This run uses the ASAP7 PDK with modified .lib files. The gates' delay, capacitance and power values were changed, so the results differ from those of the original ASAP7. The other PDK files (.lef, .gds, wire RC) are unchanged.

--- config.mk ---
export PLATFORM = asap7
export DESIGN_NAME = gb_envelope_multi
export DESIGN_NICKNAME = d
export VERILOG_FILES = /design/src/rtl/gb_envelope_multi.sv
export SDC_FILE = /design/constraint.sdc
export NUM_CORES = 1
export LEC_CHECK = 0
export BC_NLDM_LIB_FILES = /design/modified/asap7sc7p5t_AO_RVT_FF_nldm_211120.lib /design/modified/asap7sc7p5t_INVBUF_RVT_FF_nldm_220122.lib /design/modified/asap7sc7p5t_OA_RVT_FF_nldm_211120.lib /design/modified/asap7sc7p5t_SIMPLE_RVT_FF_nldm_211120.lib /design/modified/asap7sc7p5t_SEQ_RVT_FF_nldm_220123.lib
export BUFFER_PORTS_ARGS = -buffer_cell BUFx2_ASAP7_75t_R
export CAP_MARGIN = 20
export CORE_ASPECT_RATIO = 0.8
export CORE_UTILIZATION = 58
export CORNER = BC
export CTS_CLUSTER_SIZE = 20
export DETAILED_ROUTE_END_ITERATION = 12
export PLACE_DENSITY_LB_ADDON = 0.15
export SLEW_MARGIN = 20
export SYNTH_ARGS = -nofsm -noshare
export SYNTH_HDL_FRONTEND = slang
export SYNTH_SLANG_ARGS = --single-unit
--- constraint.sdc ---
# times in ps, capacitances in fF
create_clock -name clk -period 340 [get_ports clk]
set_input_delay 68 -clock clk [delete_from_list [all_inputs] [get_ports clk]]
set_output_delay 68 -clock clk [all_outputs]
set_load 0.5 [all_outputs]
--- src/rtl/gb_envelope_multi.sv ---
// Multi-channel volume envelope generator.
// NUM_CH independent units share one frame-sequencer envelope tick. Each unit
// latches its settings on start, counts ticks down from the sweep period and
// steps its volume by one toward the selected bound until it saturates.
module gb_envelope_multi #(
  parameter int unsigned NUM_CH   = 4,
  parameter int unsigned VOL_W    = 4,
  parameter int unsigned PERIOD_W = 3
) (
  input  logic                         clk,
  input  logic                         reset,
  input  logic                         clk_vol_env,
  input  logic [NUM_CH-1:0]            start,
  input  logic [NUM_CH*VOL_W-1:0]      initial_volume,
  input  logic [NUM_CH-1:0]            envelope_increasing,
  input  logic [NUM_CH*PERIOD_W-1:0]   num_envelope_sweeps,
  output logic [NUM_CH*VOL_W-1:0]      target_vol,
  output logic [NUM_CH-1:0]            envelope_active,
  output logic [NUM_CH-1:0]            dac_enable
);

  localparam logic [VOL_W-1:0]    VolMax   = '1;
  localparam logic [VOL_W-1:0]    VolOne   = VOL_W'(1);
  localparam logic [PERIOD_W-1:0] PeriodOne = PERIOD_W'(1);

  for (genvar i = 0; i < int'(NUM_CH); i++) begin : g_ch
    logic [VOL_W-1:0]    vol_q, vol_d;
    logic [PERIOD_W-1:0] cnt_q, cnt_d;
    logic [PERIOD_W-1:0] per_q, per_d;
    logic                inc_q, inc_d;
    logic                act_q, act_d;
    logic                dac_q, dac_d;

    logic [VOL_W-1:0]    iv;
    logic [PERIOD_W-1:0] per_in;
    logic                inc_in;

    assign iv     = initial_volume[i*VOL_W +: VOL_W];
    assign per_in = num_envelope_sweeps[i*PERIOD_W +: PERIOD_W];
    assign inc_in = envelope_increasing[i];

    // Next state: start reloads everything (and swallows a coincident tick),
    // otherwise an active unit counts ticks and steps on each period expiry.
    always_comb begin
      vol_d = vol_q;
      cnt_d = cnt_q;
      per_d = per_q;
      inc_d = inc_q;
      act_d = act_q;
      dac_d = dac_q;
      if (start[i]) begin
        vol_d = iv;
        cnt_d = per_in;
        per_d = per_in;
        inc_d = inc_in;
        dac_d = (iv != '0) | inc_in;
        act_d = (per_in != '0) & (inc_in ? (iv != VolMax) : (iv != '0));
      end else if (clk_vol_env && act_q) begin
        if (cnt_q > PeriodOne) begin
          cnt_d = cnt_q - PeriodOne;
        end else begin
          cnt_d = per_q;
          if (inc_q) begin
            vol_d = vol_q + VolOne;
            // Stop in the same update that reaches the bound.
            if (vol_q == VolMax - VolOne) act_d = 1'b0;
          end else begin
            vol_d = vol_q - VolOne;
            if (vol_q == VolOne) act_d = 1'b0;
          end
        end
      end
    end

    // State register with synchronous reset.
    always_ff @(posedge clk) begin
      if (reset) begin
        vol_q <= '0;
        cnt_q <= '0;
        per_q <= '0;
        inc_q <= 1'b0;
        act_q <= 1'b0;
        dac_q <= 1'b0;
      end else begin
        vol_q <= vol_d;
        cnt_q <= cnt_d;
        per_q <= per_d;
        inc_q <= inc_d;
        act_q <= act_d;
        dac_q <= dac_d;
      end
    end

    assign target_vol[i*VOL_W +: VOL_W] = vol_q;
    assign envelope_active[i]           = act_q;
    assign dac_enable[i]                = dac_q;
  end

endmodule

--- asap7_excerpts/config.mk ---
# From asap7/config.mk (excerpt)
# A value set with ?= is a default, which the design's own settings replace.
export DONT_USE_CELLS          = *x1p*_ASAP7* *xp*_ASAP7*
export DONT_USE_CELLS          += SDF* ICG*
export MIN_ROUTING_LAYER       ?= M2
export MIN_CLK_ROUTING_LAYER   ?= M4
export MAX_ROUTING_LAYER       ?= M7
--- asap7_excerpts/tech.lef ---
# From asap7/lef/asap7_tech_1x_201209.lef (excerpt)
LAYER M2
  TYPE ROUTING ;
  DIRECTION HORIZONTAL ;
  WIDTH 0.018 ;
  PITCH 0.045 0.036 ;
END M2
LAYER M3
  TYPE ROUTING ;
  DIRECTION VERTICAL ;
  PITCH 0.036 ;
  WIDTH 0.018 ;
END M3
LAYER M4
  TYPE ROUTING ;
  DIRECTION HORIZONTAL ;
  PITCH 0.048 ;
  WIDTH 0.024 ;
END M4
LAYER M5
  TYPE ROUTING ;
  DIRECTION VERTICAL ;
  PITCH 0.048 ;
  WIDTH 0.024 ;
END M5
LAYER M6
  TYPE ROUTING ;
  DIRECTION HORIZONTAL ;
  PITCH 0.064 ;
  WIDTH 0.032 ;
END M6
LAYER M7
  TYPE ROUTING ;
  DIRECTION VERTICAL ;
  PITCH 0.064 ;
  WIDTH 0.032 ;
  TYPE ROUTING ;
  DIRECTION VERTICAL ;
END M7
# From asap7/lef/asap7sc7p5t_28_R_1x_220121a.lef (excerpt)
SITE asap7sc7p5t
  CLASS CORE ;
  SIZE 0.054 BY 0.270 ;
END asap7sc7p5t
--- asap7_excerpts/setRC.tcl ---
# From asap7/setRC.tcl (excerpt)
# Resistance in kohm and capacitance in fF, per um of wire. Final timing uses extracted values instead.
set_layer_rc -layer M2 -resistance 4.62311E-02 -capacitance 1.84542E-01
set_layer_rc -layer M3 -resistance 3.63251E-02 -capacitance 1.53955E-01
set_layer_rc -layer M4 -resistance 2.03083E-02 -capacitance 1.89434E-01
set_layer_rc -layer M5 -resistance 1.93005E-02 -capacitance 1.71593E-01
set_layer_rc -layer M6 -resistance 1.18619E-02 -capacitance 1.76146E-01
set_layer_rc -layer M7 -resistance 1.25311E-02 -capacitance 1.47030E-01
set_wire_rc -signal -resistance 3.23151E-02 -capacitance 1.73323E-01
set_wire_rc -clock -resistance 5.13971E-02 -capacitance 1.44549E-01
--- asap7_excerpts/modified/cells.lib ---
/* Modified .lib (not the original ASAP7 values) */
/* Excerpt of the modified library that the flow read. Cells: for some kinds of gate, the type with
   the most total area after synthesis of the first run. Some cells of the worst setup path after
   synthesis of the first run are included. Some of that path's arcs have their delay table, with
   only the index points near the path's slews and loads. Of an arc's conditions, only those that
   set its delay on the path are kept. Further tables are examples, with their first few index
   points only. All files have the units and conditions of the first. Everything else is left out.
   */
/* /design/modified/asap7sc7p5t_AO_RVT_FF_nldm_211120.lib (modified) */
library (asap7sc7p5t_AO_RVT_FF_nldm_211120) {
  delay_model : table_lookup;
  capacitive_load_unit (1,ff);
  leakage_power_unit : "1pW";
  time_unit : "1ps";
  voltage_unit : "1V";
  nom_voltage : 0.77;
  lu_table_template (delay_template_7x7_x1) {
    variable_1 : input_net_transition;
    variable_2 : total_output_net_capacitance;
  }
  cell (AO21x1_ASAP7_75t_R) {
    area : 0.08748;
    leakage_power () {
      value : 161.57;
    }
    pin (Y) {
      direction : output;
      function : "(A1 * A2) + (B)";
    }
    pin (A1) {
      direction : input;
      capacitance : 0.589008;
      rise_capacitance : 0.589008;
      fall_capacitance : 0.581017;
    }
    pin (A2) {
      direction : input;
      capacitance : 0.602464;
      rise_capacitance : 0.602464;
      fall_capacitance : 0.602301;
    }
    pin (B) {
      direction : input;
      capacitance : 0.60274;
      rise_capacitance : 0.595477;
      fall_capacitance : 0.60274;
    }
  }
  cell (AO32x1_ASAP7_75t_R) {
    area : 0.11664;
    pin (Y) {
      direction : output;
      function : "(A1 * A2 * A3) + (B1 * B2)";
      timing () {
        related_pin : "B1";
        timing_sense : positive_unate;
        timing_type : combinational;
        when : "(A1 * A2 * !A3 * B2)";
        cell_rise (delay_template_7x7_x1) {
          index_1 ("10, 20");
          index_2 ("0.72, 1.44, 2.88");
          values ( \
            "28.0345, 32.2792, 39.3871", \
            "32.1171, 36.3542, 43.4566" \
          );
        }
      }
    }
    pin (A1) {
      direction : input;
      capacitance : 0.528136;
      rise_capacitance : 0.523481;
      fall_capacitance : 0.528136;
    }
    pin (A2) {
      direction : input;
      capacitance : 0.44625;
      rise_capacitance : 0.44625;
      fall_capacitance : 0.443069;
    }
    pin (A3) {
      direction : input;
      capacitance : 0.491576;
      rise_capacitance : 0.491576;
      fall_capacitance : 0.48814;
    }
    pin (B1) {
      direction : input;
      capacitance : 0.461614;
      rise_capacitance : 0.460901;
      fall_capacitance : 0.461614;
    }
    pin (B2) {
      direction : input;
      capacitance : 0.420935;
      rise_capacitance : 0.420935;
      fall_capacitance : 0.416057;
    }
  }
}
/* /design/modified/asap7sc7p5t_INVBUF_RVT_FF_nldm_220122.lib (modified) */
library (asap7sc7p5t_INVBUF_RVT_FF_nldm_211120) {
  lu_table_template (delay_template_7x7_x1) {
    variable_1 : input_net_transition;
    variable_2 : total_output_net_capacitance;
  }
  power_lut_template (power_template_7x7_x1) {
    variable_1 : input_transition_time;
    variable_2 : total_output_net_capacitance;
  }
  cell (BUFx2_ASAP7_75t_R) {
    area : 0.0729;
    leakage_power () {
      value : 229.624;
    }
    pin (Y) {
      direction : output;
      function : "A";
      timing () {
        related_pin : "A";
        timing_sense : positive_unate;
        timing_type : combinational;
        cell_rise (delay_template_7x7_x1) {
          index_1 ("5, 10, 20");
          index_2 ("1.44, 2.88");
          values ( \
            "21.6878, 25.5964", \
            "24.2937, 28.1924", \
            "28.912, 32.7863" \
          );
        }
      }
      internal_power () {
        related_pin : "A";
        rise_power (power_template_7x7_x1) {
          index_1 ("5, 10, 20");
          index_2 ("1.44, 2.88");
          values ( \
            "0.126172, 0.13193", \
            "0.122395, 0.127409", \
            "0.119189, 0.122692" \
          );
        }
      }
    }
    pin (A) {
      direction : input;
      capacitance : 0.438552;
      rise_capacitance : 0.438552;
      fall_capacitance : 0.438297;
    }
  }
  cell (INVx1_ASAP7_75t_R) {
    area : 0.04374;
    leakage_power () {
      value : 46.315;
    }
    pin (Y) {
      direction : output;
      function : "!A";
      timing () {
        related_pin : "A";
        timing_sense : negative_unate;
        timing_type : combinational;
        cell_rise (delay_template_7x7_x1) {
          index_1 ("5, 10");
          index_2 ("0.72, 1.44, 2.88");
          values ( \
            "5.86879, 8.10032, 12.47", \
            "7.5389, 10.0005, 14.3505" \
          );
        }
      }
    }
    pin (A) {
      direction : input;
      capacitance : 0.50595;
      rise_capacitance : 0.505922;
      fall_capacitance : 0.50595;
    }
  }
}
/* /design/modified/asap7sc7p5t_OA_RVT_FF_nldm_211120.lib (modified) */
library (asap7sc7p5t_OA_RVT_FF_nldm_211120) {
  lu_table_template (delay_template_7x7_x1) {
    variable_1 : input_net_transition;
    variable_2 : total_output_net_capacitance;
  }
  power_lut_template (power_template_7x7_x1) {
    variable_1 : input_transition_time;
    variable_2 : total_output_net_capacitance;
  }
  cell (OA211x2_ASAP7_75t_R) {
    area : 0.11664;
    leakage_power () {
      value : 149.423;
    }
    pin (Y) {
      direction : output;
      function : "(A1 * B * C) + (A2 * B * C)";
      internal_power () {
        related_pin : "C";
        when : "(!A1 * A2 * B)";
        rise_power (power_template_7x7_x1) {
          index_1 ("5, 10");
          index_2 ("1.44, 2.88");
          values ( \
            "0.171728, 0.176218", \
            "0.170136, 0.174473" \
          );
        }
      }
    }
    pin (A1) {
      direction : input;
      capacitance : 0.449168;
      rise_capacitance : 0.44541;
      fall_capacitance : 0.449168;
    }
    pin (A2) {
      direction : input;
      capacitance : 0.473448;
      rise_capacitance : 0.473156;
      fall_capacitance : 0.473448;
    }
    pin (B) {
      direction : input;
      capacitance : 0.362724;
      rise_capacitance : 0.362724;
      fall_capacitance : 0.357142;
    }
    pin (C) {
      direction : input;
      capacitance : 0.371227;
      rise_capacitance : 0.371227;
      fall_capacitance : 0.364488;
    }
  }
  cell (OA31x2_ASAP7_75t_R) {
    area : 0.2187;
    pin (Y) {
      direction : output;
      function : "(A1 * B1) + (A2 * B1) + (A3 * B1)";
      timing () {
        related_pin : "A1";
        timing_sense : positive_unate;
        timing_type : combinational;
        cell_rise (delay_template_7x7_x1) {
          index_1 ("10, 20");
          index_2 ("1.44, 2.88");
          values ( \
            "30.2069, 33.988", \
            "34.202, 37.9647" \
          );
        }
      }
    }
    pin (A1) {
      direction : input;
      capacitance : 0.810793;
      rise_capacitance : 0.795747;
      fall_capacitance : 0.810793;
    }
    pin (A2) {
      direction : input;
      capacitance : 0.814368;
      rise_capacitance : 0.801161;
      fall_capacitance : 0.814368;
    }
    pin (A3) {
      direction : input;
      capacitance : 0.961713;
      rise_capacitance : 0.961713;
      fall_capacitance : 0.960393;
    }
    pin (B1) {
      direction : input;
      capacitance : 0.461616;
      rise_capacitance : 0.461616;
      fall_capacitance : 0.455371;
    }
  }
}
/* /design/modified/asap7sc7p5t_SIMPLE_RVT_FF_nldm_211120.lib (modified) */
library (asap7sc7p5t_SIMPLE_RVT_FF_nldm_250407) {
  lu_table_template (delay_template_7x7) {
    variable_1 : input_net_transition;
    variable_2 : total_output_net_capacitance;
  }
  cell (AND2x2_ASAP7_75t_R) {
    area : 0.08748;
    cell_leakage_power : 137.998;
    leakage_power () {
      value : 137.998;
    }
    pin (Y) {
      direction : output;
      function : "(A * B)";
    }
    pin (A) {
      direction : input;
      capacitance : 0.639046;
      rise_capacitance : 0.639046;
      fall_capacitance : 0.626287;
    }
    pin (B) {
      direction : input;
      capacitance : 0.652022;
      rise_capacitance : 0.651037;
      fall_capacitance : 0.652022;
    }
  }
  cell (AND3x2_ASAP7_75t_R) {
    area : 0.10206;
    pin (Y) {
      direction : output;
      function : "(A * B * C)";
      timing () {
        related_pin : "A";
        timing_sense : positive_unate;
        timing_type : combinational;
        cell_rise (delay_template_7x7) {
          index_1 ("40, 80");
          index_2 ("1.44, 2.88");
          values ( \
            "44.7004, 49.3843", \
            "54.4087, 59.1051" \
          );
        }
      }
    }
    pin (A) {
      direction : input;
      capacitance : 0.739162;
      rise_capacitance : 0.738189;
      fall_capacitance : 0.739162;
    }
    pin (B) {
      direction : input;
      capacitance : 0.691939;
      rise_capacitance : 0.691939;
      fall_capacitance : 0.679526;
    }
    pin (C) {
      direction : input;
      capacitance : 0.729435;
      rise_capacitance : 0.729435;
      fall_capacitance : 0.716054;
    }
  }
  cell (AND4x1_ASAP7_75t_R) {
    area : 0.10206;
    pin (Y) {
      direction : output;
      function : "(A * B * C * D)";
      timing () {
        related_pin : "D";
        timing_sense : positive_unate;
        timing_type : combinational;
        cell_rise (delay_template_7x7) {
          index_1 ("10, 20, 40, 80");
          index_2 ("0.72, 1.44");
          values ( \
            "34.9774, 39.5348", \
            "36.6208, 41.1775", \
            "38.8898, 43.5593", \
            "42.2639, 47.0289" \
          );
        }
      }
    }
    pin (A) {
      direction : input;
      capacitance : 0.743077;
      rise_capacitance : 0.741718;
      fall_capacitance : 0.743077;
    }
    pin (B) {
      direction : input;
      capacitance : 0.693661;
      rise_capacitance : 0.693661;
      fall_capacitance : 0.681747;
    }
    pin (C) {
      direction : input;
      capacitance : 0.691685;
      rise_capacitance : 0.691685;
      fall_capacitance : 0.678714;
    }
    pin (D) {
      direction : input;
      capacitance : 0.711963;
      rise_capacitance : 0.711963;
      fall_capacitance : 0.698168;
    }
  }
  cell (NAND2x1_ASAP7_75t_R) {
    area : 0.08748;
    cell_leakage_power : 115.376;
    leakage_power () {
      value : 115.376;
    }
    pin (Y) {
      direction : output;
      function : "(!A) + (!B)";
      timing () {
        related_pin : "A";
        timing_sense : negative_unate;
        timing_type : combinational;
        cell_rise (delay_template_7x7) {
          index_1 ("5, 10");
          index_2 ("0.72, 1.44, 2.88");
          values ( \
            "12.6406, 15.9042, 22.2484", \
            "15.3122, 18.5954, 24.9827" \
          );
        }
      }
    }
    pin (A) {
      direction : input;
      capacitance : 0.971082;
      rise_capacitance : 0.971082;
      fall_capacitance : 0.940779;
    }
    pin (B) {
      direction : input;
      capacitance : 0.972495;
      rise_capacitance : 0.971046;
      fall_capacitance : 0.972495;
    }
  }
  cell (NOR2x1_ASAP7_75t_R) {
    area : 0.08748;
    cell_leakage_power : 101.379;
    leakage_power () {
      value : 101.379;
    }
    pin (Y) {
      direction : output;
      function : "(!A * !B)";
      timing () {
        related_pin : "A";
        timing_sense : negative_unate;
        timing_type : combinational;
        cell_rise (delay_template_7x7) {
          index_1 ("5, 10");
          index_2 ("0.72, 1.44");
          values ( \
            "10.5712, 13.5144", \
            "12.47, 15.5072" \
          );
        }
      }
    }
    pin (A) {
      direction : input;
      capacitance : 0.936918;
      rise_capacitance : 0.905365;
      fall_capacitance : 0.936918;
    }
    pin (B) {
      direction : input;
      capacitance : 0.949603;
      rise_capacitance : 0.949603;
      fall_capacitance : 0.947918;
    }
  }
  cell (OR5x1_ASAP7_75t_R) {
    area : 0.11664;
    cell_leakage_power : 84.0975;
    leakage_power () {
      value : 84.0975;
    }
    pin (Y) {
      direction : output;
      function : "(A) + (B) + (C) + (D) + (E)";
      timing () {
        related_pin : "A";
        timing_sense : positive_unate;
        timing_type : combinational;
        cell_rise (delay_template_7x7) {
          index_1 ("5, 10, 20");
          index_2 ("0.72, 1.44");
          values ( \
            "13.4199, 15.8175", \
            "15.1204, 17.5177", \
            "17.9333, 20.3564" \
          );
        }
      }
    }
    pin (A) {
      direction : input;
      capacitance : 0.431178;
      rise_capacitance : 0.431178;
      fall_capacitance : 0.429731;
    }
    pin (B) {
      direction : input;
      capacitance : 0.397083;
      rise_capacitance : 0.388424;
      fall_capacitance : 0.397083;
    }
    pin (C) {
      direction : input;
      capacitance : 0.39556;
      rise_capacitance : 0.386481;
      fall_capacitance : 0.39556;
    }
    pin (D) {
      direction : input;
      capacitance : 0.395869;
      rise_capacitance : 0.386084;
      fall_capacitance : 0.395869;
    }
    pin (E) {
      direction : input;
      capacitance : 0.426853;
      rise_capacitance : 0.416445;
      fall_capacitance : 0.426853;
    }
  }
  cell (XNOR2x1_ASAP7_75t_R) {
    area : 0.17496;
    cell_leakage_power : 258.066;
    leakage_power () {
      value : 258.066;
    }
    pin (Y) {
      direction : output;
      function : "(A * B) + (!A * !B)";
      timing () {
        related_pin : "A";
        timing_sense : non_unate;
        timing_type : combinational;
        cell_rise (delay_template_7x7) {
          index_1 ("5, 10");
          index_2 ("0.72, 1.44, 2.88");
          values ( \
            "12.2321, 15.5006, 21.7813", \
            "14.8196, 18.0264, 24.302" \
          );
        }
      }
    }
    pin (A) {
      direction : input;
      capacitance : 1.54672;
      rise_capacitance : 1.50565;
      fall_capacitance : 1.54672;
    }
    pin (B) {
      direction : input;
      capacitance : 1.5633;
      rise_capacitance : 1.55015;
      fall_capacitance : 1.5633;
    }
  }
}
/* /design/modified/asap7sc7p5t_SEQ_RVT_FF_nldm_220123.lib (modified) */
library (asap7sc7p5t_SEQ_RVT_FF_nldm_220123) {
  lu_table_template (delay_template_7x7) {
    variable_1 : input_net_transition;
    variable_2 : total_output_net_capacitance;
  }
  power_lut_template (passive_power_template_7x1) {
    variable_1 : input_transition_time;
  }
  cell (DFFHQNx1_ASAP7_75t_R) {
    area : 0.2916;
    leakage_power () {
      value : 179.331;
    }
    pin (QN) {
      direction : output;
      function : "IQN";
      timing () {
        related_pin : "CLK";
        timing_sense : non_unate;
        timing_type : rising_edge;
        cell_rise (delay_template_7x7) {
          index_1 ("5, 10");
          index_2 ("2.88, 5.76");
          values ( \
            "71.8806, 87.2877", \
            "74.482, 89.9237" \
          );
        }
      }
    }
    pin (CLK) {
      direction : input;
      capacitance : 0.53245;
      rise_capacitance : 0.527798;
      fall_capacitance : 0.53245;
      internal_power () {
        when : "(!D * !QN)";
        fall_power (passive_power_template_7x1) {
          index_1 ("5, 10");
          values ( \
            "0.642345, 0.63716" \
          );
        }
      }
    }
    pin (D) {
      direction : input;
      capacitance : 0.633777;
      rise_capacitance : 0.633777;
      fall_capacitance : 0.631641;
    }
    ff (IQN,IQNN) {
      clocked_on : "CLK";
      next_state : "!D";
    }
  }
}
Results with the modified .lib:
## The excerpt's cells in the synthesized netlist of the first run

Instances and area:

| library cell | number | total area (µm²) |
|---|---|---|
| DFFHQNx1 | 52 | 15.163 |
| OA211x2 | 31 | 3.616 |
| BUFx2 | 39 | 2.843 |
| OA31x2 | 13 | 2.843 |
| NAND2x1 | 25 | 2.187 |
| AO21x1 | 24 | 2.100 |
| INVx1 | 41 | 1.793 |
| AND2x2 | 14 | 1.225 |
| OR5x1 | 10 | 1.166 |
| NOR2x1 | 12 | 1.050 |
| AND4x1 | 10 | 1.021 |
| AO32x1 | 7 | 0.816 |
| XNOR2x1 | 3 | 0.525 |
| AND3x2 | 1 | 0.102 |
| types not in the excerpt (25) | 142 | 16.067 |
| all cells | 424 | 52.517 |

## Slew, load and delay along the worst setup path after synthesis of the first run

OpenSTA, ideal clock, no wires.

- Path kind: register -> register
- Clock arrival at the launching flip-flop: 0.0 ps

Arc by arc:

| library cell | timing arc | edges | input slew (ps) | load capacitance (fF) | arc delay (ps) |
|---|---|---|---|---|---|
| DFFHQNx1 | CLK to QN | rise to rise | 0.0 | 3.85 | 74.5 |
| AND3x2 | A to Y | rise to rise | 53.0 | 1.66 | 48.6 |
| AO32x1 | B1 to Y | rise to rise | 18.9 | 1.83 | 37.8 |
| AND4x1 | D to Y | rise to rise | 25.0 | 0.80 | 37.7 |
| OA31x2 | A1 to Y | rise to rise | 17.4 | 0.63 | 31.1 |

- Arrival time: 229.6 ps
- Data required time: 314.0 ps
- Setup slack: 84.4 ps

Results with the modified .lib:
==> results of run 1 <==
## power by group
group	internal [mW]	total [mW]	switching, mW
combinational	0.0660	0.133	0.0667
sequential	0.223	0.250	0.0266
clock	0.0345	0.108	0.0730
total	0.324	0.490	0.166
## sequential cells by signal (all words and copies together), names as in the netlist
| register | cells |
|---|---|
| g_ch.act_q | 4 |
| g_ch.cnt_q | 12 |
| g_ch.dac_q | 4 |
| g_ch.inc_q | 4 |
| g_ch.per_q | 12 |
| g_ch.vol_q | 16 |
## metrics by stage
stage	cell area [um2]	utilization
final	53.9	0.609
after global routing	53.9	0.609
after CTS	53.9	0.609
after detailed placement	53.1	0.600
after global placement	53.1	0.600
after floorplan	52.5	-
## area by class of cell
| type | count | area (um2) | area share |
|---|---|---|---|
| repair buffers | 65 | 4.78 | 0.0886 |
| inverters | 48 | 2.26 | 0.0419 |
| well taps | 62 | 1.81 | 0.0335 |
| clock buffers | 7 | 0.831 | 0.0154 |
| multi-input cells | 254 | 29.1 | 0.539 |
| flip-flops and latches | 52 | 15.2 | 0.281 |
## metal layers
layer / wire length (um) / GRT usage / vias up / share of wire
M1: - / - / 1456 / -
M2: 386 / 0.203 / 1972 / 0.42
M3: 403 / 0.148 / 166 / 0.44
M4: 72 / 0.0240 / 53 / 0.079
M5: 46 / 0.0293 / 0 / 0.051
M6: 0 / 0 / 0 / 0
M7: 0 / 0 / - / 0
## layout by cell type, fill, tap and decap left out, types with 13 or more instances in the layout
cell type and count:
OA31x2 13, INVx1 41, OA211x2 31, AND3x1 13
AND2x2 14, OA21x2 14, BUFx2 67, DFFHQNx1 52
NAND2x1 25, AO21x1 24
## cells by family (layout without fill, tap and decap cells)
| family | Yosys count | count (layout) | synth area share |
|---|---|---|---|
| compound gates | 118 | 118 | 0.291 |
| xor+xnor | 7 | 7 | 0.0222 |
| buf+inv | 118 | 120 | 0.157 |
| flops | 52 | 52 | 0.289 |
| simple gates | 129 | 129 | 0.241 |
## worst max-delay path, delay by kind of cell (launching register included)
| family | cells | cell delay [ps] |
|---|---|---|
| buf+inv | 2 | 72 |
| flops | 1 | 99 |
## worst max path at each step
stage | start | endpoint | depth (start not counted)
floorplan | g_ch[0].vol_q[1]$_SDFFE_PP0P_ | g_ch[0].vol_q[3]$_SDFFE_PP0P_ | 4
global placement | start[1] | g_ch[1].act_q$_SDFFE_PP0P_ | 5
detailed placement | start[1] | g_ch[1].act_q$_SDFFE_PP0P_ | 5
CTS | g_ch[1].vol_q[0]$_SDFFE_PP0P_ | target_vol[4] | 2
global route | g_ch[1].vol_q[0]$_SDFFE_PP0P_ | target_vol[4] | 2
finish | g_ch[1].vol_q[0]$_SDFFE_PP0P_ | target_vol[4] | 2
==> metrics.cfg, run 1 <==
[outcome]
status = finished clean

[hold_path]
hold_depth = 2
hp-start = envelope_increasing[0]
hp-class = in2reg
min_to = g_ch[0].inc_q$_SDFFE_PP0P_

[logic_synthesis]
synth_area_leaders = DFFHQNx1 (29%), OA211x2 (6.9%), BUFx2 (5.4%)
yosysSeqAreaShare = 0.289
syn_area_um2 = 52.5
yosysTopAreaCell = DFFHQNx1
synthFlopType = DFFHQNx1
yosys_warnings = 1
async_reset_ff_frac = 0
syn_nets = 463
synth_top_area_share = 0.289
synth_seq_cells = 52
yosysMostFrequentCell = DFFHQNx1
avgSynthCellArea_um2 = 0.124
synth_cells = 424
synth_commonest_cells = DFFHQNx1 (52), INVx1 (41), BUFx2 (39)
ys_types = 39

[drt]
dr.first_iter.drc_count = 128
firstDrtPassIters = 3
drc = 0
drtAntennaViolNets = 0
wl_um = 909
num_vias = 3647
via_per_inst = 7.47
routedWlPerCell_um = 1.86

[timing]
finalCriticalPeriod_ps = 312
worst_slack_ps = 28.2
fmax_mhz = 3210
finalHoldViolations = 0
rsz0062_at_grt = no
holdWs_ps = 15.9
finalClockSkew_ps = 6.40
slew_headroom = 0.711
worstMarginPinSlew_ps = 92.5
tns_ps = 0
finalSetupViolCount = 0
final.period_utilization = 0.917
final-max-slew-violation-count = 0

[floorplanning]
dieHeight_um = 10.5
die_w_um = 12.6
pin_count = 63
initial_core_util = 0.593
placeableCoreArea_um2 = 88.6
dieArea_um2 = 133
row_count = 31

[cts]
cts_tree = done
root_buffer = BUFx2
cts_setup_buffers = 0
cts_buffers = 5
postCtsResizedCells = 0
cts.sinks = 52
postCtsHoldBufs = 0
clock_latency_ps = 73
max-clock-path-buffers = 2
cts.clk_slew.worst_paths_ps = 57
htree_levels = 2

[final_layout]
area_delta_synth_final_pct = 2.72
fillers = 490
finalNetCount = 465
layout.cells.non_filler = 488
drive_above_1_share = 0.413
n_antenna_cell = 0

[pwr]
p_per_area_nw_per_um2 = 9090
p_leak_nw = 48.9
total_power_uw = 490
ir_drop_mv = 3.44

[setup_path]
timing.rr.start = g_ch[0].inc_q$_SDFFE_PP0P_
worstSetupStartpointType = register
worst-path-max-fanout = 6
cpPeakStageDelay_ps = 99
path_cells = INVx1, BUFx2
cp-end-kind = output pin
arrival_ps = 244
reg2regPathDepth = 4
worst-setup-path-type = reg2out
regToRegSetupSlack_ps = 64
required_ps = 272
crit_path_top_delay_cell = DFFHQNx1
r2r_end = g_ch[0].vol_q[3]$_SDFFE_PP0P_

[global_route]
gr-usage-all-layers = 0.0826
grt_pass1_vias = 3397
grt_overflow = 0
grt_pass1_wl_mm = 1.48
grt_max_degree = 38

[place]
dp_hpwl_um = 683
place.gp.congestion = 0.505
post-place-ws_ps = 53.5
io_buffers = 62
dp_cells = 481

[flow_run]
max_cap_viol_count = 0

Note: power is estimated with default switching activity, not from simulation.
==> run 2, diff against run 1 <==
--- a/config.mk
+++ b/config.mk
@@ -9,7 +9,7 @@
 export BUFFER_PORTS_ARGS = -buffer_cell BUFx2_ASAP7_75t_R
 export CAP_MARGIN = 20
 export CORE_ASPECT_RATIO = 0.8
-export CORE_UTILIZATION = 58
+export CORE_UTILIZATION = 52
 export CORNER = BC
 export CTS_CLUSTER_SIZE = 20
 export DETAILED_ROUTE_END_ITERATION = 12
==> constraint.sdc (replaced) <==
# times in ps, capacitances in fF
create_clock -name clk -period 285 [get_ports clk]
set_input_delay 57 -clock clk [delete_from_list [all_inputs] [get_ports clk]]
set_output_delay 57 -clock clk [all_outputs]
set_load 0.5 [all_outputs]
Results with the modified .lib:
==> run 2 against run 1 <==
Against the previous run: routed wire length grew 3.4%; clock power increased by 21%; die area up 9.5%; global-route usage fell by 0.49 points; clock-buffer cell count fell by 1; largest cell class unchanged; largest power group unchanged; highest routed layer unchanged.
==> metrics.cfg, run 2 (synthesis results as in run 1) <==
[floorplanning]
initial_core_util = 0.544  ; -0.0490
pin_count = 63  ; unchanged
dieArea_um2 = 145  ; +9.5%
row_count = 32  ; +3.2%
placeableCoreArea_um2 = 96.6  ; +9.0%
dieHeight_um = 11.0  ; +4.5%
die_w_um = 13.2  ; +4.7%

[cts]
cts.sinks = 52  ; unchanged
cts_tree = done
postCtsHoldBufs = 0  ; unchanged
cts_buffers = 5  ; unchanged
htree_levels = 2  ; unchanged
cts.clk_slew.worst_paths_ps = 37  ; -20 ps
max-clock-path-buffers = 2  ; unchanged
clock_latency_ps = 76  ; +4 ps
root_buffer = BUFx4

[setup_path]
path_cells = BUFx3, INVx2, BUFx2
worst-setup-path-type = reg2out
path_buf_inv = 3  ; +1
worstSetupStartpointType = register
cp-end-kind = output pin
critical-path-top-delay-family = buffers and inverters
cpPeakStageDelay_ps = 72  ; -28 ps
required_ps = 228  ; -44 ps
arrival_ps = 221  ; -23 ps
crit_path_top_delay_cell = DFFHQNx1
worst-path-max-fanout = 5  ; -1

[global_route]
m4_usage = 0.0244  ; +0.000357
grt_overflow = 0  ; unchanged
grt_max_degree = 38  ; unchanged
grt_pass1_wl_mm = 1.52  ; +2.4%
grt.m3_usage = 0.138  ; -0.0101
grtUsagem2 = 0.193  ; -0.0102
grt_pass1_vias = 3431  ; +1.0%
grt-busiest-layer = M2
gr-usage-all-layers = 0.0777  ; -0.00489

[drt]
drc = 0  ; unchanged
routedWlPerCell_um = 1.83  ; -1.8%
via_per_inst = 7.32  ; -2.1%
firstDrtPassIters = 3  ; unchanged
wl_um = 940  ; +3.4%
num_vias = 3760  ; +3.1%
dr.first_iter.drc_count = 93  ; -27%
drtAntennaViolNets = 0  ; unchanged

[timing]
worst_slack_ps = 7.12  ; -21.1 ps
final-max-slew-violation-count = 0  ; unchanged
slew_headroom = 0.734  ; +0.0234
tns_ps = 0  ; unchanged
final.period_utilization = 0.975
finalClockSkew_ps = 4.43  ; -1.97 ps
finalCriticalPeriod_ps = 278
fmax_mhz = 3600
rsz0062_at_grt = no
finalHoldViolations = 0  ; unchanged
finalSetupViolCount = 0  ; unchanged
worstMarginPinSlew_ps = 85.0  ; -7.48 ps

[final_layout]
fillers = 491  ; +0.20%
drive_above_1_share = 0.456  ; +0.0424
n_antenna_cell = 0  ; unchanged
final_cell_mix = BUFx2 (62), DFFHQNx1 (47), INVx1 (41)
layout_commonest_cell = BUFx2
area_delta_synth_final_pct = 6.91
regArea_um2 = 15.2  ; +0.48%
multi_input_area_um2 = 29.1  ; unchanged
top_regs = g_ch.vol_q: 16 flops, g_ch.cnt_q: 12 flops, g_ch.per_q: 12 flops
regMostFlops = g_ch.vol_q
largest_reg_flops = 16  ; unchanged
stdcell_area_um2 = 56.1  ; +4.1%
finalNetCount = 488  ; +4.9%

[place]
post-place-ws_ps = 21.7  ; -31.8 ps
io_buffers = 62  ; unchanged
dpl_cell_area_um2 = 54.1  ; +1.9%
place.gp.congestion = 0.502  ; -0.59%
dp_hpwl_um = 690  ; +1.0%

[pwr]
p_comb_frac = 0.293  ; +0.022
p_sw_frac = 0.344  ; +0.00483
p_int_uw = 390  ; +20%
pwr-share-seq = 0.487  ; -0.023
switching_power_uw = 205  ; +23%
clock_power_share = 0.220  ; about the same
p_leak_nw = 54.7  ; +12%
p_per_area_nw_per_um2 = 10600  ; +17%
ir_drop_mv = 4.75  ; +38%

[flow_run]
max_cap_viol_count = 0  ; unchanged

[outcome]
status = finished clean

[hold_path]
hp-class = in2reg

==> run 2: power groups by stage <==
stage	logic, mW	registers (mW)	clock network, mW
after floorplan	0.163	0.283	0
after detailed placement	0.165	0.300	0
after global routing	0.183	0.291	0.139
after CTS	0.169	0.290	0.133
after global placement	0.164	0.300	0
final	0.174	0.289	0.131
==> run 2: area by class of cell <==
cell class	count	share of cell area
multi-input combinational	254	0.518
tap	64	0.0332
inverter	48	0.0402
timing repair buffer	88	0.121
sequential	52	0.271
clock buffer	6	0.0132
clock inverter	2	0.00260
==> run 2: worst paths after layout <==
| kind | startpoint | to | slack [ps] | depth (start not counted) |
|---|---|---|---|---|
| max reg2reg | g_ch[0].inc_q$_SDFFE_PP0P_ | g_ch[0].vol_q[3]$_SDFFE_PP0P_ | 21 | 4 |
| min reg2reg | g_ch[2].per_q[1]$_SDFFE_PP0P_ | g_ch[2].per_q[1]$_SDFFE_PP0P_ | 73 | 2 |
| max | g_ch[0].vol_q[1]$_SDFFE_PP0P_ | target_vol[1] | 7 | 3 |
| min | envelope_increasing[3] | g_ch[3].inc_q$_SDFFE_PP0P_ | 7 | 2 |
==> run 2: metrics by stage <==
step                utilization  power (mW)  cells  hold slack, ps
detailed placement        0.561       0.465    494            69.9
global route              0.581       0.614    514            4.45
global placement          0.561       0.464    494            68.8
floorplan                     -       0.446    424            62.4
finish                    0.581       0.594    514            7.10
CTS                       0.573       0.591    505            5.86
==> run 2: what timing repair did <==
item,CTS,global route
setup endpoints to repair,4,7
setup buffers,3,9
pin swaps,0,0
gates resized for setup,3,2
==> run 2: metal layers <==
layer  wire length [um]  part of all wire  vias up
M7                    0                 0        -
M6                    0                 0        0
M5                   44             0.047        0
M4                   74             0.079       51
M3                  411              0.44      197
M2                  409              0.44     2008
M1                    -                 -     1504
==> run 3, diff against run 2 <==
--- a/config.mk
+++ b/config.mk
@@ -6,7 +6,7 @@
 export NUM_CORES = 1
 export LEC_CHECK = 0
 export BC_NLDM_LIB_FILES = /design/modified/asap7sc7p5t_AO_RVT_FF_nldm_211120.lib /design/modified/asap7sc7p5t_INVBUF_RVT_FF_nldm_220122.lib /design/modified/asap7sc7p5t_OA_RVT_FF_nldm_211120.lib /design/modified/asap7sc7p5t_SIMPLE_RVT_FF_nldm_211120.lib /design/modified/asap7sc7p5t_SEQ_RVT_FF_nldm_220123.lib
-export BUFFER_PORTS_ARGS = -buffer_cell BUFx2_ASAP7_75t_R
+export BUFFER_PORTS_ARGS = -buffer_cell BUFx4_ASAP7_75t_R
 export CAP_MARGIN = 20
 export CORE_ASPECT_RATIO = 0.8
 export CORE_UTILIZATION = 52
@@ -14,6 +14,7 @@
 export CTS_CLUSTER_SIZE = 20
 export DETAILED_ROUTE_END_ITERATION = 12
 export PLACE_DENSITY_LB_ADDON = 0.15
+export REMOVE_ABC_BUFFERS = 1
 export SLEW_MARGIN = 20
 export SYNTH_ARGS = -nofsm -noshare
 export SYNTH_HDL_FRONTEND = slang
Results with the modified .lib:
==> run 3 against run 2 <==
Against the previous run: flip-flop and latch count unchanged; core utilization up 2.9 points; via count up 1.0%; global-route usage up 0.19 points; first-iteration DRC count down 2.2%; maximum frequency down 0.60%; largest cell class unchanged; largest power group unchanged; highest routed layer unchanged.
==> metrics.cfg, run 3 (synthesis results as in run 1) <==
[final_layout]
top_regs = g_ch.vol_q: 16 flops, g_ch.cnt_q: 12 flops, g_ch.per_q: 12 flops
area_delta_synth_final_pct = 12.2
drive_above_1_share = 0.477  ; +0.0216
regMostFlops = g_ch.vol_q
utilization = 0.610  ; +0.0285
fillers = 510  ; +3.9%
finalNetCount = 497  ; +1.8%
final_cell_mix = BUFx4 (67), DFFHQNx1 (45), INVx1 (38)
multi_input_area_um2 = 29.1  ; unchanged
n_antenna_cell = 0  ; unchanged
layout_commonest_cell = BUFx4
regArea_um2 = 15.3  ; +0.19%
largest_reg_flops = 16  ; unchanged

[floorplanning]
die_w_um = 13.2  ; unchanged
initial_core_util = 0.544  ; unchanged
dieArea_um2 = 145  ; unchanged
pin_count = 63  ; unchanged
dieHeight_um = 11.0  ; unchanged
placeableCoreArea_um2 = 96.6  ; unchanged
row_count = 32  ; unchanged

[setup_path]
r2r_end = g_ch[0].vol_q[3]$_SDFFE_PP0P_
path_cells = INVx1, BUFx4
cp-end-kind = output pin
crit_path_top_delay_cell = DFFHQNx1
arrival_ps = 223  ; +2 ps
timing.rr.start = g_ch[0].vol_q[1]$_SDFFE_PP0P_
worst-path-max-fanout = 4  ; -1
worstSetupStartpointType = register
cpPeakStageDelay_ps = 80  ; +8 ps
regToRegSetupSlack_ps = 20  ; about the same
required_ps = 228  ; about the same
worst-setup-path-type = reg2out
reg2regPathDepth = 4  ; unchanged

[drt]
via_per_inst = 7.26  ; -0.70%
num_vias = 3799  ; +1.0%
wl_um = 973  ; +3.5%
routedWlPerCell_um = 1.86  ; +1.7%
drc = 0  ; unchanged
dr.first_iter.drc_count = 91  ; -2.2%
drtAntennaViolNets = 0  ; unchanged
firstDrtPassIters = 4  ; +1

[cts]
cts.clk_slew.worst_paths_ps = 37  ; about the same
root_buffer = BUFx4
postCtsHoldBufs = 0  ; unchanged
htree_levels = 2  ; unchanged
clock_latency_ps = 76  ; about the same
cts.sinks = 52  ; unchanged
cts_buffers = 5  ; unchanged
cts_tree = done
max-clock-path-buffers = 2  ; unchanged

[place]
post-place-ws_ps = 22.1  ; +0.396 ps
place.gp.congestion = 0.496  ; -1.2%
io_buffers = 62  ; unchanged
dp_hpwl_um = 710  ; +2.9%

[timing]
slew_headroom = 0.740  ; +0.00535
tns_ps = 0  ; unchanged
fmax_mhz = 3580  ; -0.60%
finalSetupViolCount = 0  ; unchanged
worstMarginPinSlew_ps = 83.3  ; -1.71 ps
final.period_utilization = 0.981  ; +0.00586
rsz0062_at_grt = no
finalClockSkew_ps = 4.32  ; -0.107 ps
worst_slack_ps = 5.46  ; -1.67 ps
finalCriticalPeriod_ps = 280  ; +1.67 ps
final-max-slew-violation-count = 0  ; unchanged
holdWs_ps = 14.3  ; +7.17 ps
finalHoldViolations = 0  ; unchanged

[global_route]
gr-usage-all-layers = 0.0796  ; +0.00195
grt.m3_usage = 0.143  ; +0.00549
grt_max_degree = 38  ; unchanged
grtUsagem2 = 0.198  ; +0.00454
grt_pass1_vias = 3505  ; +2.2%
grt_pass1_wl_mm = 1.55  ; +2.5%
grt-busiest-layer = M2
m4_usage = 0.0268  ; +0.00244
grt_overflow = 0  ; unchanged

[pwr]
p_leak_nw = 62.8  ; +15%
ir_drop_mv = 5.03  ; +5.9%
p_per_area_nw_per_um2 = 10400  ; -1.7%

[flow_run]
max_cap_viol_count = 0  ; unchanged

[outcome]
status = finished clean

[hold_path]
hp-class = in2reg
hp-start = reset
min_to = g_ch[2].vol_q[2]$_SDFFE_PP0P_
hold_depth = 2  ; unchanged

## run 3: cell count changes in the layout (fill, tap and decap cells not counted), sizes merged
cell and change:
BUF +10, INV -1
## run 3: stage by stage
stage          total power [mW]  area [um2]  cells
2_1_floorplan             0.418        46.5    354
3_3_place_gp              0.473        56.2    497
3_5_place_dp              0.475        56.2    497
4_1_cts                   0.608        57.7    510
5_1_grt                   0.633        58.9    523
6_report                  0.613        58.9    523
## run 3: where the power goes
part	internal, mW	leakage (nW)	total [mW]	switching [mW]
sequential	0.265	10.2	0.286	0.0211
combinational	0.0954	50.5	0.191	0.0954
clock	0.0460	2.00	0.136	0.0901
total	0.406	62.8	0.613	0.207
## run 3: how the worst max path moves through the flow
stage,start,end,depth (start not counted)
after floorplan,g_ch[0].inc_q$_SDFFE_PP0P_,g_ch[0].vol_q[3]$_SDFFE_PP0P_,4
after global placement,clk_vol_env,g_ch[0].act_q$_SDFFE_PP0P_,5
after detailed placement,clk_vol_env,g_ch[0].act_q$_SDFFE_PP0P_,5
after CTS,g_ch[0].act_q$_SDFFE_PP0P_,envelope_active[0],2
after global routing,g_ch[0].vol_q[1]$_SDFFE_PP0P_,target_vol[1],2
final,g_ch[1].act_q$_SDFFE_PP0P_,envelope_active[1],2
## run 3: cell type report
class,instances,share of cell area
timing repair buffer,97,0.159
clock buffer,7,0.0146
sequential,52,0.259
inverter,48,0.0391
multi-input combinational,254,0.494
tap,64,0.0317
clock inverter,1,0.00198
## run 3: worst max-delay path: cells and delay by family, from the launching register on
family	cells	cell delay (ps)
flip-flops	1	80
buffers and inverters	2	68
## run 3: routing by layer
| metal | vias up | wire length, um |
|---|---|---|
| M7 | - | 0 |
| M6 | 0 | 0 |
| M5 | 0 | 34 |
| M4 | 46 | 81 |
| M3 | 196 | 436 |
| M2 | 2036 | 421 |
| M1 | 1521 | - |
## run 3: timing repair
action                                  4_1_cts  5_1_grt
cloned                                        0        0
gates resized for setup                       7        3
hold endpoints to repair                      0        0
pin swaps                                     0        0
endpoints found under the setup margin       10        9
setup buffers                                 6       13
